===== src/rtl/pc_pkg.sv =====
// Shared types for the fetch-stage PC sequencer: the op encoding.
package pc_pkg;

  typedef enum logic [2:0] {
    PC_SEQ    = 3'd0,
    PC_BR_REL = 3'd1,
    PC_BR_ABS = 3'd2,
    PC_CALL   = 3'd3,
    PC_RET    = 3'd4
  } pc_op_t;

endpackage


===== src/rtl/pc_return_stack.sv =====
// Return-address LIFO with synchronous clear. The top entry is readable combinationally.
module pc_return_stack #(
  parameter int PC_BITS     = 12,
  parameter int STACK_DEPTH = 4,
  parameter int DEPTH_BITS  = $clog2(STACK_DEPTH + 1)
) (
  input  logic                  clock,
  input  logic                  clear,
  input  logic                  push,
  input  logic                  pop,
  input  logic [PC_BITS-1:0]    push_data,
  output logic [PC_BITS-1:0]    top,
  output logic                  full,
  output logic                  empty,
  output logic [DEPTH_BITS-1:0] depth
);

  localparam int IDX_W = (STACK_DEPTH > 1) ? $clog2(STACK_DEPTH) : 1;

  logic [PC_BITS-1:0] mem [STACK_DEPTH];
  logic [IDX_W-1:0]   wr_idx;
  logic [IDX_W-1:0]   top_idx;

  assign full    = (depth == DEPTH_BITS'(STACK_DEPTH));
  assign empty   = (depth == '0);
  assign wr_idx  = IDX_W'(depth);
  assign top_idx = IDX_W'(depth - DEPTH_BITS'(1));
  assign top     = mem[top_idx];

  // Entries are not cleared; only the depth count defines what is valid.
  always_ff @(posedge clock) begin
    if (!clear && push && !full) begin
      mem[wr_idx] <= push_data;
    end
  end

  always_ff @(posedge clock) begin
    if (clear) begin
      depth <= '0;
    end else if (push && !full) begin
      depth <= depth + DEPTH_BITS'(1);
    end else if (pop && !empty) begin
      depth <= depth - DEPTH_BITS'(1);
    end
  end

endmodule


===== src/rtl/pc_sequencer.sv =====
// Fetch-stage PC sequencer: PC register, next-PC mux, halt detection and sticky stack-error flag.
module pc_sequencer
  import pc_pkg::*;
#(
  parameter int PC_BITS     = 12,
  parameter int OFF_BITS    = 8,
  parameter int STACK_DEPTH = 4,
  parameter int DEPTH_BITS  = $clog2(STACK_DEPTH + 1)
) (
  input  logic                  clock,
  input  logic                  start,
  input  logic                  nextIns,
  input  pc_op_t                op,
  input  logic                  take,
  input  logic [OFF_BITS-1:0]   offset,
  input  logic [PC_BITS-1:0]    target,
  input  logic [PC_BITS-1:0]    startingAddress,
  input  logic [PC_BITS-1:0]    doneAddress,
  output logic [PC_BITS-1:0]    pc_out,
  output logic                  done,
  output logic                  stackErr,
  output logic [DEPTH_BITS-1:0] stackDepth
);

  logic [PC_BITS-1:0] pc_seq;
  logic [PC_BITS-1:0] off_ext;
  logic [PC_BITS-1:0] pc_nxt;
  logic [PC_BITS-1:0] stk_top;
  logic               stk_full;
  logic               stk_empty;
  logic               push;
  logic               pop;
  logic               err_set;
  logic               done_nxt;

  assign pc_seq  = pc_out + PC_BITS'(1);
  assign off_ext = PC_BITS'(signed'(offset));

  // nextIns is a one-cycle advance strobe with no back-pressure: every edge
  // with nextIns=1 (and not halted or in start) consumes exactly one op.
  always_comb begin
    pc_nxt   = pc_out;
    push     = 1'b0;
    pop      = 1'b0;
    err_set  = 1'b0;
    done_nxt = done;
    if (done || (pc_out == doneAddress)) begin
      done_nxt = 1'b1;
    end else if (nextIns) begin
      case (op)
        PC_BR_REL: pc_nxt = take ? (pc_out + off_ext) : pc_seq;
        PC_BR_ABS: pc_nxt = take ? target : pc_seq;
        PC_CALL: begin
          if (!stk_full) begin
            push   = 1'b1;
            pc_nxt = target;
          end else begin
            pc_nxt  = pc_seq;
            err_set = 1'b1;
          end
        end
        PC_RET: begin
          if (!stk_empty) begin
            pop    = 1'b1;
            pc_nxt = stk_top;
          end else begin
            pc_nxt  = pc_seq;
            err_set = 1'b1;
          end
        end
        default: pc_nxt = pc_seq;
      endcase
    end
  end

  always_ff @(posedge clock) begin
    if (start) begin
      pc_out   <= startingAddress;
      done     <= 1'b0;
      stackErr <= 1'b0;
    end else begin
      pc_out   <= pc_nxt;
      done     <= done_nxt;
      stackErr <= stackErr | err_set;
    end
  end

  pc_return_stack #(
    .PC_BITS    (PC_BITS),
    .STACK_DEPTH(STACK_DEPTH),
    .DEPTH_BITS (DEPTH_BITS)
  ) u_stack (
    .clock    (clock),
    .clear    (start),
    .push     (push),
    .pop      (pop),
    .push_data(pc_seq),
    .top      (stk_top),
    .full     (stk_full),
    .empty    (stk_empty),
    .depth    (stackDepth)
  );

endmodule


===== config.mk =====
export PLATFORM = asap7
export DESIGN_NAME = pc_sequencer
export DESIGN_NICKNAME = d
export VERILOG_FILES = /design/src/rtl/pc_pkg.sv /design/src/rtl/pc_return_stack.sv /design/src/rtl/pc_sequencer.sv
export SDC_FILE = /design/constraint.sdc
export NUM_CORES = 1
export LEC_CHECK = 0
export BUFFER_PORTS_ARGS = -buffer_cell BUFx3_ASAP7_75t_R
export CAP_MARGIN = 30
export CORE_ASPECT_RATIO = 1.2
export CORE_UTILIZATION = 55
export CORNER = WC
export CTS_CLUSTER_DIAMETER = 5
export DETAILED_ROUTE_END_ITERATION = 10
export GPL_ROUTABILITY_DRIVEN = 0
export GPL_TIMING_DRIVEN = 0
export PLACE_DENSITY_LB_ADDON = 0.25
export RECOVER_POWER = 100
export SLEW_MARGIN = 20
export SYNTH_ARGS = -nofsm -noshare
export SYNTH_HDL_FRONTEND = slang
export SYNTH_HIERARCHICAL = 1
export SYNTH_MINIMUM_KEEP_SIZE = 0
export SYNTH_SLANG_ARGS = --single-unit

===== constraint.sdc =====
# times in ps, capacitances in fF
create_clock -name clock -period 1440 [get_ports clock]
set_clock_uncertainty 10 [all_clocks]
set_input_delay 144 -clock clock [delete_from_list [all_inputs] [get_ports clock]]
set_output_delay 144 -clock clock [all_outputs]
set_load 2 [all_outputs]

# Word level (Yosys, flattened, before mapping)
# Memories as Yosys holds them, arrays and structs flattened.
# Cells that the tools add are included.
[word_totals]
reg_bits = 17
latch_bits = 0
mem_bits_rw = 48
romBits = 0
inputBits = 51
elab_cells = 54
mem_count = 1
[memory_table]
columns = ["name", "words", "word_bits", "rd", "rd_ports_with_merged_regs", "write_ports", "line", "source"]
rows = [
  ["u_stack.mem", 4, 12, 1, 0, 1, "pc_return_stack.sv:20", "logic [PC_BITS-1:0] mem [STACK_DEPTH];"],
]
[op_classes]
add_sub_neg = 4
n_mul = 0
n_div = 0
magnitude_cmp = 0
eq_ne = 7
n_shift = 0
mux = 25
bitwise = 1
reduce_logical = 12
[op_table]
columns = ["op", "count"]
rows = [
  ["$mux W12", 7],
  ["$pmux W12 S4", 1],
  ["$mux W1", 14],
  ["$add A12 B1 Y12 const B", 1],
  ["$add A12 B12 Y12", 1],
  ["$eq A12 B12 Y1", 1],
  ["$eq A3 B2 Y1 const B", 2],
  ["$eq A3 B3 Y1 const B", 2],
  ["$mux W3", 2],
  ["$logic_and A1 B1 Y1", 4],
  ["$reduce_bool A2 Y1", 2],
  ["$add A3 B1 Y3 const B", 1],
  ["$eq A3 B1 Y1 const B", 1],
  ["$logic_not A1 Y1", 3],
  ["$logic_not A3 Y1", 1],
  ["$sub A3 B1 Y3 const B", 1],
  ["$ne A2 B2 Y1 const B", 1],
  ["$pmux W1 S2", 1],
  ["$reduce_and A2 Y1", 1],
  ["$logic_or A1 B1 Y1", 1],
  ["$or A1 B1 Y1", 1],
]

# Depth between registers and ports, before layout
# Gate-level depths: netlist of the first run.
[depth]
word_depth = 9
ltp_mapped = 12

# Hierarchy
# Netlist of the first run, hierarchy kept.
[by_module_without_submodules]
columns = ["module", "instances", "cells_per_inst", "area_each_um2", "seq_area_each_um2"]
rows = [
  ["pc_return_stack", 1, 314, 38.200, 14.872],
  ["pc_sequencer", 1, 277, 32.091, 4.082],
]

# Least setup slack after synthesis of the first run
# Ideal clock, no wire load.
[synth_path]
kind = "input port to flip-flop"
startpoint = "in doneAddress[6]"
endpoint = "mem u_stack.mem[3][10]"
arrival_time_ps = 589.6
required_ps = 1401.8
slack_ps = 812.2
path_stages = 10
n_path_buf = 2
cell_sequence = "XOR2x2 -> AND4x1 -> NAND3x1 -> NAND3x1 -> OR5x1 -> INVx1 -> BUFx3 -> AND4x1 -> BUFx3 -> OA21x2"
[synth_between]
elab_chain_len = 7
[synth_rtl]
columns = ["item", "line", "source"]
rows = [
  ["start: declaration", "pc_sequencer.sv:18", "input logic [PC_BITS-1:0] doneAddress,"],
  ["$eq A12 B12 Y1", "pc_sequencer.sv:47", "if (done || (pc_out == doneAddress)) begin"],
  ["$logic_or A1 B1 Y1", "pc_sequencer.sv:47", ""],
  ["$mux W1", "pc_sequencer.sv:47", ""],
  ["named net push", "pc_sequencer.sv:31", "logic push;"],
  ["$logic_and A1 B1 Y1 (2 in a row)", "pc_return_stack.sv:32", "if (!clear && push && !full) begin"],
  ["$mux W1", "pc_return_stack.sv:32", ""],
  ["$mux W1 (not written as such)", "pc_return_stack.sv:33", "mem[wr_idx] <= push_data;"],
  ["end: declaration", "pc_return_stack.sv:20", ""],
]
# The timed path passes the listed nets, and every way through them passes these cells.

# Worst setup path after layout of the first run
[layout_path]
startpoint = "reg pc_out[0]"
endpoint = "mem u_stack.mem[0][8]"
[layout_between]
elab_chain_len = 7
word_cells_on_any_way = 8
classes_between = "add/sub: 1; eq/ne: 1; mux: 3; reduce/logical: 3"
[layout_rtl]
columns = ["item", "line", "source"]
rows = [
  ["start: declaration", "pc_sequencer.sv:19", "output logic [PC_BITS-1:0] pc_out,"],
  ["start signal: assignment", "pc_sequencer.sv:78", "pc_out <= startingAddress;"],
  ["start signal: assignment", "pc_sequencer.sv:82", "pc_out <= pc_nxt;"],
  ["$eq A12 B12 Y1", "pc_sequencer.sv:47", ""],
  ["$logic_or A1 B1 Y1", "pc_sequencer.sv:47", ""],
  ["$mux W1", "pc_sequencer.sv:47", ""],
  ["named net push", "pc_sequencer.sv:31", ""],
  ["$logic_and A1 B1 Y1 (2 in a row)", "pc_return_stack.sv:32", ""],
  ["$mux W1", "pc_return_stack.sv:32", ""],
  ["$mux W1 (not written as such)", "pc_return_stack.sv:33", ""],
]
# The timed path passes the listed nets, and every way through them passes these cells.

==> flow_summary.toml, run 1 <==
[outcome]
status = "finished, final reports clean"

[sta]
fmax_ghz = 1.354
finalCriticalPeriod_ps = 738.5
rsz0062_at_grt = "no"
worstMarginPinSlew_ps = 125.4
final_hold_viol_count = 0
finalSetupTns_ps = 0
slew_viol_final = 0
setup_ws_ps = 701.5
setup_viol = 0
timing.final.crit_share = 0.5128
slew_headroom = 0.6082
hold_ws_ps = 67.79

[synthesis]
syn_inst = 591
async_flop_share = 0
yosysWarnings = 33
yosysTopAreaCellShare = 0.2697
ys_seq_area_frac = 0.2697
syn_nets = 643
synth_area_leaders = "DFFHQNx1, AO21x1, INVx1"
syn_avg_cell_area_um2 = 0.1189
ys.flop_type = "DFFHQNx1"
synth_top_cell_by_area = "DFFHQNx1"
netlist_area_um2 = 70.29
synthDistinctLibCells = 43
ys_seq_elements = 65

[power]
p_per_area_mw_per_mm2 = 1813
p_clk_frac = 0.294
power.leakage_uw = 0.9739
p_switching_uw = 43.91
power_frac_seq = 0.364
ir_drop_mv = 0.7532
comb_power_share = 0.342
p_sw_frac = 0.3005
intPower_uw = 101.3

[clock_network]
postCtsHoldBufs = 0
cts_num_sinks = 65
postCtsResizedCells = 0
path_clk_slew_ps = 35
cts_setup_buffers = 0
cts-root-buf = "BUFx4"
cts_tree = "done"
cts_buffer_depth = 2
numCtsBuffers = 9
clock_latency_ps = 93
h-tree-depth = 3

[worst_setup_path]
path_cells = "BUFx2, XOR2x2, AND4x1, NAND3x1, NAND3x1, OR5x1, INVx1, INVx1, OR5x1, BUFx2, AO21x2"
critical_path.max_fanout = 10
cp_slowest_stage_delay_ps = 106
cp.required_ps = 1519
cp-end-kind = "flip-flop"
timing_worst_setup_path_type = "flip-flop to flip-flop"
start_kind = "flip-flop"
crit_slowest_cell = "DFFHQNx1"
arrival_ps = 817

[detailed_routing]
ant_nets = 0
drt_iter0_drc = 190
drtPass1Iterations = 4
wirelength_um = 1736
avgRoutedWirePerCell_um = 2.275
drc = 0
num_vias = 5962
vias_per_cell = 7.814

[final_layout]
final_common_cell = "INVx1"
regArea_um2 = 18.95
n_fill_cell = 683
multi_input_area_um2 = 42.82
fin_util = 0.6464
syn_to_final_growth_pct = 14.64
antenna_cells = 0
nets = 720
layout-drive-gt1-share = 0.3878
final_cell_mix = "INVx1, AO21x1, DFFHQNx1, BUFx2, BUFx3"

[global_routing]
grt_busiest_layer = "M3"
track_usage = 0.1194
grt_pass1_vias = 5453
grt_overflow = 0
grtUsagem3 = 0.2662
use_m4 = 0.02631
grt_pass1_wl_um = 2702
grt_use_m2 = 0.2536
grt_max_degree = 14

[placed_design]
hpwl_um = 1376
place_ws_ps = 726.9
portBuffers = 66

[die]
die_h_um = 14.38
rows = 45
die_w_um = 12.32
initial_utilization = 0.5639
num_io_pins = 68
dieArea_um2 = 177.2
core_um2 = 124.7

[job]
drv_cap = 0

[worst_hold_path]
hp-class = "primary input to flip-flop"
layer usage:
| metal | wire length (um) | vias up |
|---|---|---|
| M1 | - | 2275 |
| M2 | 572 | 3204 |
| M3 | 935 | 433 |
| M4 | 184 | 50 |
| M5 | 43 | 0 |
| M6 | 0 | 0 |
| M7 | 0 | - |
final cells by class:
| type | instances | area share |
|---|---|---|
| clock inverter | 2 | 0.002714 |
| timing repair buffer | 66 | 0.06912 |
| multi-input combinational | 386 | 0.5314 |
| sequential | 65 | 0.2352 |
| buffer | 54 | 0.05265 |
| inverter | 86 | 0.04758 |
| tap | 90 | 0.03257 |
| clock buffer | 14 | 0.02877 |
through the flow:
| stage | instances | area, um^2 | power, uW |
|---|---|---|---|
| after CTS | 763 | 81.23 | 146.4 |
| after detailed placement | 747 | 78.69 | 104.9 |
| final | 763 | 80.58 | 146.1 |
| after global placement | 747 | 78.69 | 104.3 |
| after floorplan | 591 | 70.29 | 94.52 |
| after global routing | 763 | 80.58 | 149.8 |
flip-flops by register name (all words and copies together), names as in the netlist:
signal,count
u_stack/mem,48
pc_out,12
u_stack/depth,3
done,1
stackErr,1
synth_stat cells (5+ instances only):
master / number
INVx1: 82
AO21x1: 69
DFFHQNx1: 65
BUFx2: 37
NAND2x1: 28
AND5x1: 25
AND4x1: 22
AO221x1: 22
OA211x2: 22
OA21x2: 22
XOR2x2: 20
NOR2x1: 18
XNOR2x2: 17
OR5x1: 16
AND2x2: 14
AND3x1: 12
OR3x1: 12
BUFx3: 11
AO21x2: 10
AOI21x1: 9
OR4x1: 8
OAI21x1: 6
OR2x2: 6
BUFx6f: 5
cells by family after synthesis:
kind of cell / share of synthesized area
and+or+nand+nor: 0.2342
AOI/OAI and AO/OA: 0.2815
xor gates and xnor gates: 0.08691
adders and majority gates: 0.006638
DFF: 0.2697
buffers and inverters: 0.1211
power groups by stage:
stage / clock [uW] / combinational (uW) / sequential, uW
after detailed placement: 0 / 50.0 / 54.9
final: 43.0 / 49.9 / 53.2
after global placement: 0 / 49.5 / 54.8
after floorplan: 0 / 40.0 / 54.5
after global routing: 44.5 / 51.9 / 53.4
after CTS: 43.0 / 50.3 / 53.2
worst max-delay path: cells and delay by family (launching register included):
kind | cells | cell delay [ps]
buffers and inverters | 4 | 217
AOI/OAI and AO/OA | 1 | 45
xor gates and xnor gates | 1 | 51
and+or+nand+nor | 5 | 302
DFF | 1 | 106
worst paths after layout:
| check | from | endpoint | slack (ps) | cells after the start |
|---|---|---|---|---|
| min reg2reg | u_stack/mem[2][2] | u_stack/mem[2][2] | 87 | 2 |
| max reg2reg | pc_out[0] | u_stack/mem[0][8] | 702 | 11 |
| min | startingAddress[4] | pc_out[4] | 68 | 2 |
| max | pc_out[0] | u_stack/mem[0][8] | 702 | 11 |
(Power assumes the default switching activity.)
==> run 2, diff against run 1 <==
==> constraint.sdc (replaced) <==
# times in ps, capacitances in fF
create_clock -name clock -period 682 [get_ports clock]
set_clock_uncertainty 10 [all_clocks]
set_input_delay 68.2 -clock clock [delete_from_list [all_inputs] [get_ports clock]]
set_output_delay 68.2 -clock clock [all_outputs]
set_load 2 [all_outputs]
==> flow_summary.toml, run 2 (synthesis results as in run 1) <==
[detailed_routing]
ant_nets = 0
drc = 0
avgRoutedWirePerCell_um = 2.275
num_vias = 6018
drtPass1Iterations = 4
vias_per_cell = 7.846
wirelength_um = 1745
drt_iter0_drc = 174

[worst_setup_path]
path_common_cell = "BUFx2"
crit_slowest_cell = "OR5x1"
path_cells = "BUFx2, XOR2x2, AND4x1, NAND3x1, NAND3x2, OR5x1, INVx2, BUFx3, BUFx2, AND5x1, AO21x1"
critical_path.max_fanout = 10
crit_buf_inv = 4
timing_worst_setup_path_type = "flip-flop to flip-flop"
cp-end-kind = "flip-flop"
path_depth = 11
cp_slowest_stage_delay_ps = 88
arrival_ps = 729
r2r_slack_ps = 14
cp_top_family = "simple AND/OR/NAND/NOR gates"
cp.required_ps = 743
r2r_cells = 11
start_kind = "flip-flop"

[placed_design]
place_ws_ps = -14.26
hpwl_um = 1376
portBuffers = 66

[die]
initial_utilization = 0.5639
die_w_um = 12.32
core_um2 = 124.7
num_io_pins = 68
rows = 45
dieArea_um2 = 177.2
die_h_um = 14.38

[clock_network]
cts-root-buf = "BUFx4"
cts_num_sinks = 65
cts_tree = "done"
clock_latency_ps = 93
numCtsBuffers = 9
h-tree-depth = 3
path_clk_slew_ps = 36
cts_buffer_depth = 2

[final_layout]
final_cell_mix = "INVx1, AO21x1, DFFHQNx1, BUFx3, BUFx2"
fin_util = 0.6516
nets = 724
layout-drive-gt1-share = 0.3959
top_regs = "u_stack/mem x48, pc_out x12, u_stack/depth x3"
regMostFlops = "u_stack/mem"
antenna_cells = 0
syn_to_final_growth_pct = 15.56
final_common_cell = "INVx1"
largest_register_ffs = 48

[outcome]
status = "finished, final reports clean"

[global_routing]
grt_max_degree = 14
grt_overflow = 0
track_usage = 0.1198
grt_pass1_vias = 5483
grt_pass1_wl_um = 2712

[sta]
finalCriticalPeriod_ps = 668.0
slew_viol_final = 0
fmax_ghz = 1.497
rsz0062_at_grt = "no"
worstMarginPinSlew_ps = 123.0
slew_headroom = 0.6158
timing.final.crit_share = 0.9795
hold_ws_ps = 19.11
final_hold_viol_count = 0
setup_ws_ps = 13.97
finalSetupTns_ps = 0
setup_viol = 0

[power]
ir_drop_mv = 1.597
power.leakage_uw = 0.9891
p_per_area_mw_per_mm2 = 3795
p_total_uw = 308.3

[job]
drv_cap = 0

[worst_hold_path]
hold_depth = 3
hp-class = "primary input to flip-flop"
[run 2: cell count changes in the layout (fill, tap and decap cells not counted), sizes merged]
cell / before / now
BUF: 134 / 138
[run 2: metal layers]
layer,wire length [um],track usage
M4,199,0.02654
M2,560,0.2538
M5,42,0.02782
M7,0,0
M6,0,0
M3,943,0.2670
[run 2: cell type report]
cell class / count / area (um^2)
plain buffers: 54 / 4.432
clock buffers: 14 / 2.318
clock inverters: 2 / 0.2187
fillers: 673 / 43.43
inverters: 86 / 3.864
multi-input cells: 386 / 42.95
flip-flops and latches: 65 / 18.95
well taps: 90 / 2.624
repair buffers: 70 / 5.861
[run 2: metrics by stage]
stage,area [um^2],cells
after floorplan,70.29,591
after global placement,78.69,747
after detailed placement,78.69,747
after CTS,81.65,767
after global routing,81.23,767
final,81.23,767
[run 2: worst paths after layout]
kind	from	end
setup reg to reg	pc_out[5]	u_stack/mem[2][8]
setup / recovery	pc_out[5]	u_stack/mem[2][8]
hold reg to reg	u_stack/mem[2][4]	u_stack/mem[2][4]
hold / removal	startingAddress[4]	pc_out[4]
[run 2: report_power, final]
part	internal (uW)	total [uW]	switching (uW)
clock network	54.8	90.9	36.0
registers	105	112	6.52
logic	54.2	105	50.5
total	214	308	93.0
[run 2: timing repair]
item                       4_1_cts  5_1_grt
pin swaps                        1        0
hold buffers                     2        0
hold endpoints to repair         2        0
setup endpoints to repair       31       31
resized for setup                1        1
setup buffers                    2        0
[run 2: worst min-delay path: stages]
cell    delay (ps)
BUFx2           23
BUFx3           25
AO21x1          28
==> run 3, diff against run 2 <==
--- a/config.mk
+++ b/config.mk
@@ -8,9 +8,8 @@
 export BUFFER_PORTS_ARGS = -buffer_cell BUFx3_ASAP7_75t_R
 export CAP_MARGIN = 30
 export CORE_ASPECT_RATIO = 1.2
-export CORE_UTILIZATION = 55
+export CORE_UTILIZATION = 47
 export CORNER = WC
-export CTS_CLUSTER_DIAMETER = 5
 export DETAILED_ROUTE_END_ITERATION = 10
 export GPL_ROUTABILITY_DRIVEN = 0
 export GPL_TIMING_DRIVEN = 0
==> flow_summary.toml, run 3 (synthesis results as in run 1) <==
[clock_network]
cts-root-buf = "BUFx4"
clock_latency_ps = 92
path_clk_slew_ps = 34
h-tree-depth = 3
cts_buffer_depth = 2
cts_num_sinks = 65
numCtsBuffers = 9
cts_tree = "done"

[job]
drv_cap = 0

[power]
p_sw_frac = 0.3141
power_frac_seq = 0.385
p_switching_uw = 91.04
ir_drop_mv = 2.012
p_clk_frac = 0.247
p_per_area_mw_per_mm2 = 3578
intPower_uw = 197.8
comb_power_share = 0.368
power.leakage_uw = 0.9764

[die]
initial_utilization = 0.4776
core_um2 = 147.2
dieArea_um2 = 202.7
die_h_um = 15.40
die_w_um = 13.16
num_io_pins = 68
rows = 49

[placed_design]
placed_cell_area_um2 = 78.92
place_inst = 755
portBuffers = 66
hpwl_um = 1422
place_ws_ps = -21.84

[detailed_routing]
num_vias = 6052
drc = 0
wl_m3_um = 964
m4_wirelength_um = 164
vias_per_cell = 7.789
wirelength_um = 1832
ant_nets = 0
avgRoutedWirePerCell_um = 2.358
drtPass1Iterations = 4
dr.max_layer_used = "M5"
drt_iter0_drc = 189
wl_m2_um = 637

[worst_setup_path]
arrival_ps = 738
timing_worst_setup_path_type = "flip-flop to flip-flop"
path_common_cell = "OR5x1"
start_kind = "flip-flop"
critical_path.max_fanout = 10
cp-end-kind = "flip-flop"
crit_slowest_cell = "OR5x1"
cp_slowest_stage_delay_ps = 95
cp.required_ps = 761
path_cells = "BUFx2, XOR2x2, AND4x1, NAND3x1, NAND3x2, OR5x1, INVx2, INVx1, OR5x1, BUFx6f, AO21x2"

[global_routing]
track_usage = 0.1073
grt_pass1_wl_um = 2774
grt_max_degree = 14
grt_pass1_vias = 5479
grt_overflow = 0

[sta]
finalCriticalPeriod_ps = 659.4
slew_headroom = 0.6223
timing.final.crit_share = 0.9668
setup_viol = 0
setup_ws_ps = 22.63
rsz0062_at_grt = "no"
worstMarginPinSlew_ps = 120.9
fmax_ghz = 1.517
slew_viol_final = 0
final_hold_viol_count = 0

[final_layout]
final_area_um2 = 81.01
nets = 727
final_cell_mix = "INVx1, AO21x1, DFFHQNx1, BUFx2, BUFx3"
top_regs = "u_stack/mem x48, pc_out x12, u_stack/depth x3"
largest_register_ffs = 48
stdcell_count = 777
final_common_cell = "INVx1"
layout-drive-gt1-share = 0.3962
syn_to_final_growth_pct = 15.25
antenna_cells = 0
regMostFlops = "u_stack/mem"

[outcome]
status = "finished, final reports clean"

[worst_hold_path]
hp-class = "primary input to flip-flop"
[run 3: cell types whose count changed in the layout (fill, tap and decap cells not counted), sizes merged]
cell,before,now
BUF,138,139
INV,88,89
[run 3: power groups by stage]
stage	Combinational [uW]	Clock (uW)	Sequential [uW]
2_1_floorplan	83.8	0	115
3_3_place_gp	104	0	116
3_5_place_dp	105	0	116
4_1_cts	106	71.7	112
5_1_grt	111	75.0	112
6_report	107	71.6	112
[run 3: path summary, 6_finish.rpt]
| check | endpoint | slack (ps) | startpoint | cells after the start |
|---|---|---|---|---|
| setup / recovery | u_stack/mem[0][2] | 23 | pc_out[6] | 11 |
| hold / removal | pc_out[4] | 20 | startingAddress[4] | 3 |
| setup reg to reg | u_stack/mem[0][2] | 23 | pc_out[6] | 11 |
| hold reg to reg | u_stack/mem[2][6] | 88 | u_stack/mem[2][6] | 2 |
[run 3: routing by layer]
metal	vias to the layer above	track usage
M5	0	0.03251
M6	0	0
M3	474	0.2382
M1	2288	-
M2	3229	0.2247
M7	-	0
M4	61	0.02124
[run 3: critical path, delay by kind of cell, from the launching register on]
kind,cells,cell delay (ps)
flops,1,77
simple gates,5,307
xor+xnor,1,50
compound gates,1,38
buf+inv,4,167
[run 3: layout make-up]
cell class	instances	area [um^2]
fillers	807	66.16
multi-input cells	386	42.94
flip-flops and latches	65	18.97
repair buffers	73	6.080
plain buffers	54	4.432
inverters	86	3.849
well taps	98	2.858
clock buffers	12	1.633
clock inverters	3	0.2479
[run 3: stage by stage]
| step | total power, uW | setup TNS (ps) | utilization | hold slack [ps] |
|---|---|---|---|---|
| finish | 289.8 | 0 | 0.5504 | 19.88 |
| global route | 297.8 | 0 | 0.5504 | 13.57 |
| CTS | 289.8 | 0 | 0.5516 | 18.08 |
| detailed placement | 220.3 | -477.2 | 0.5363 | 86.27 |
| global placement | 219.4 | -540.9 | 0.5363 | 85.86 |
| floorplan | 198.6 | 0 | - | 67.83 |
[run 3: what timing repair did]
item                                    4_1_cts  5_1_grt
hold endpoints to repair                      2        0
resized for setup                             3        1
pin swaps                                     0        1
endpoints found under the setup margin       43       30
setup buffers                                 1        4
hold buffers                                  2        0
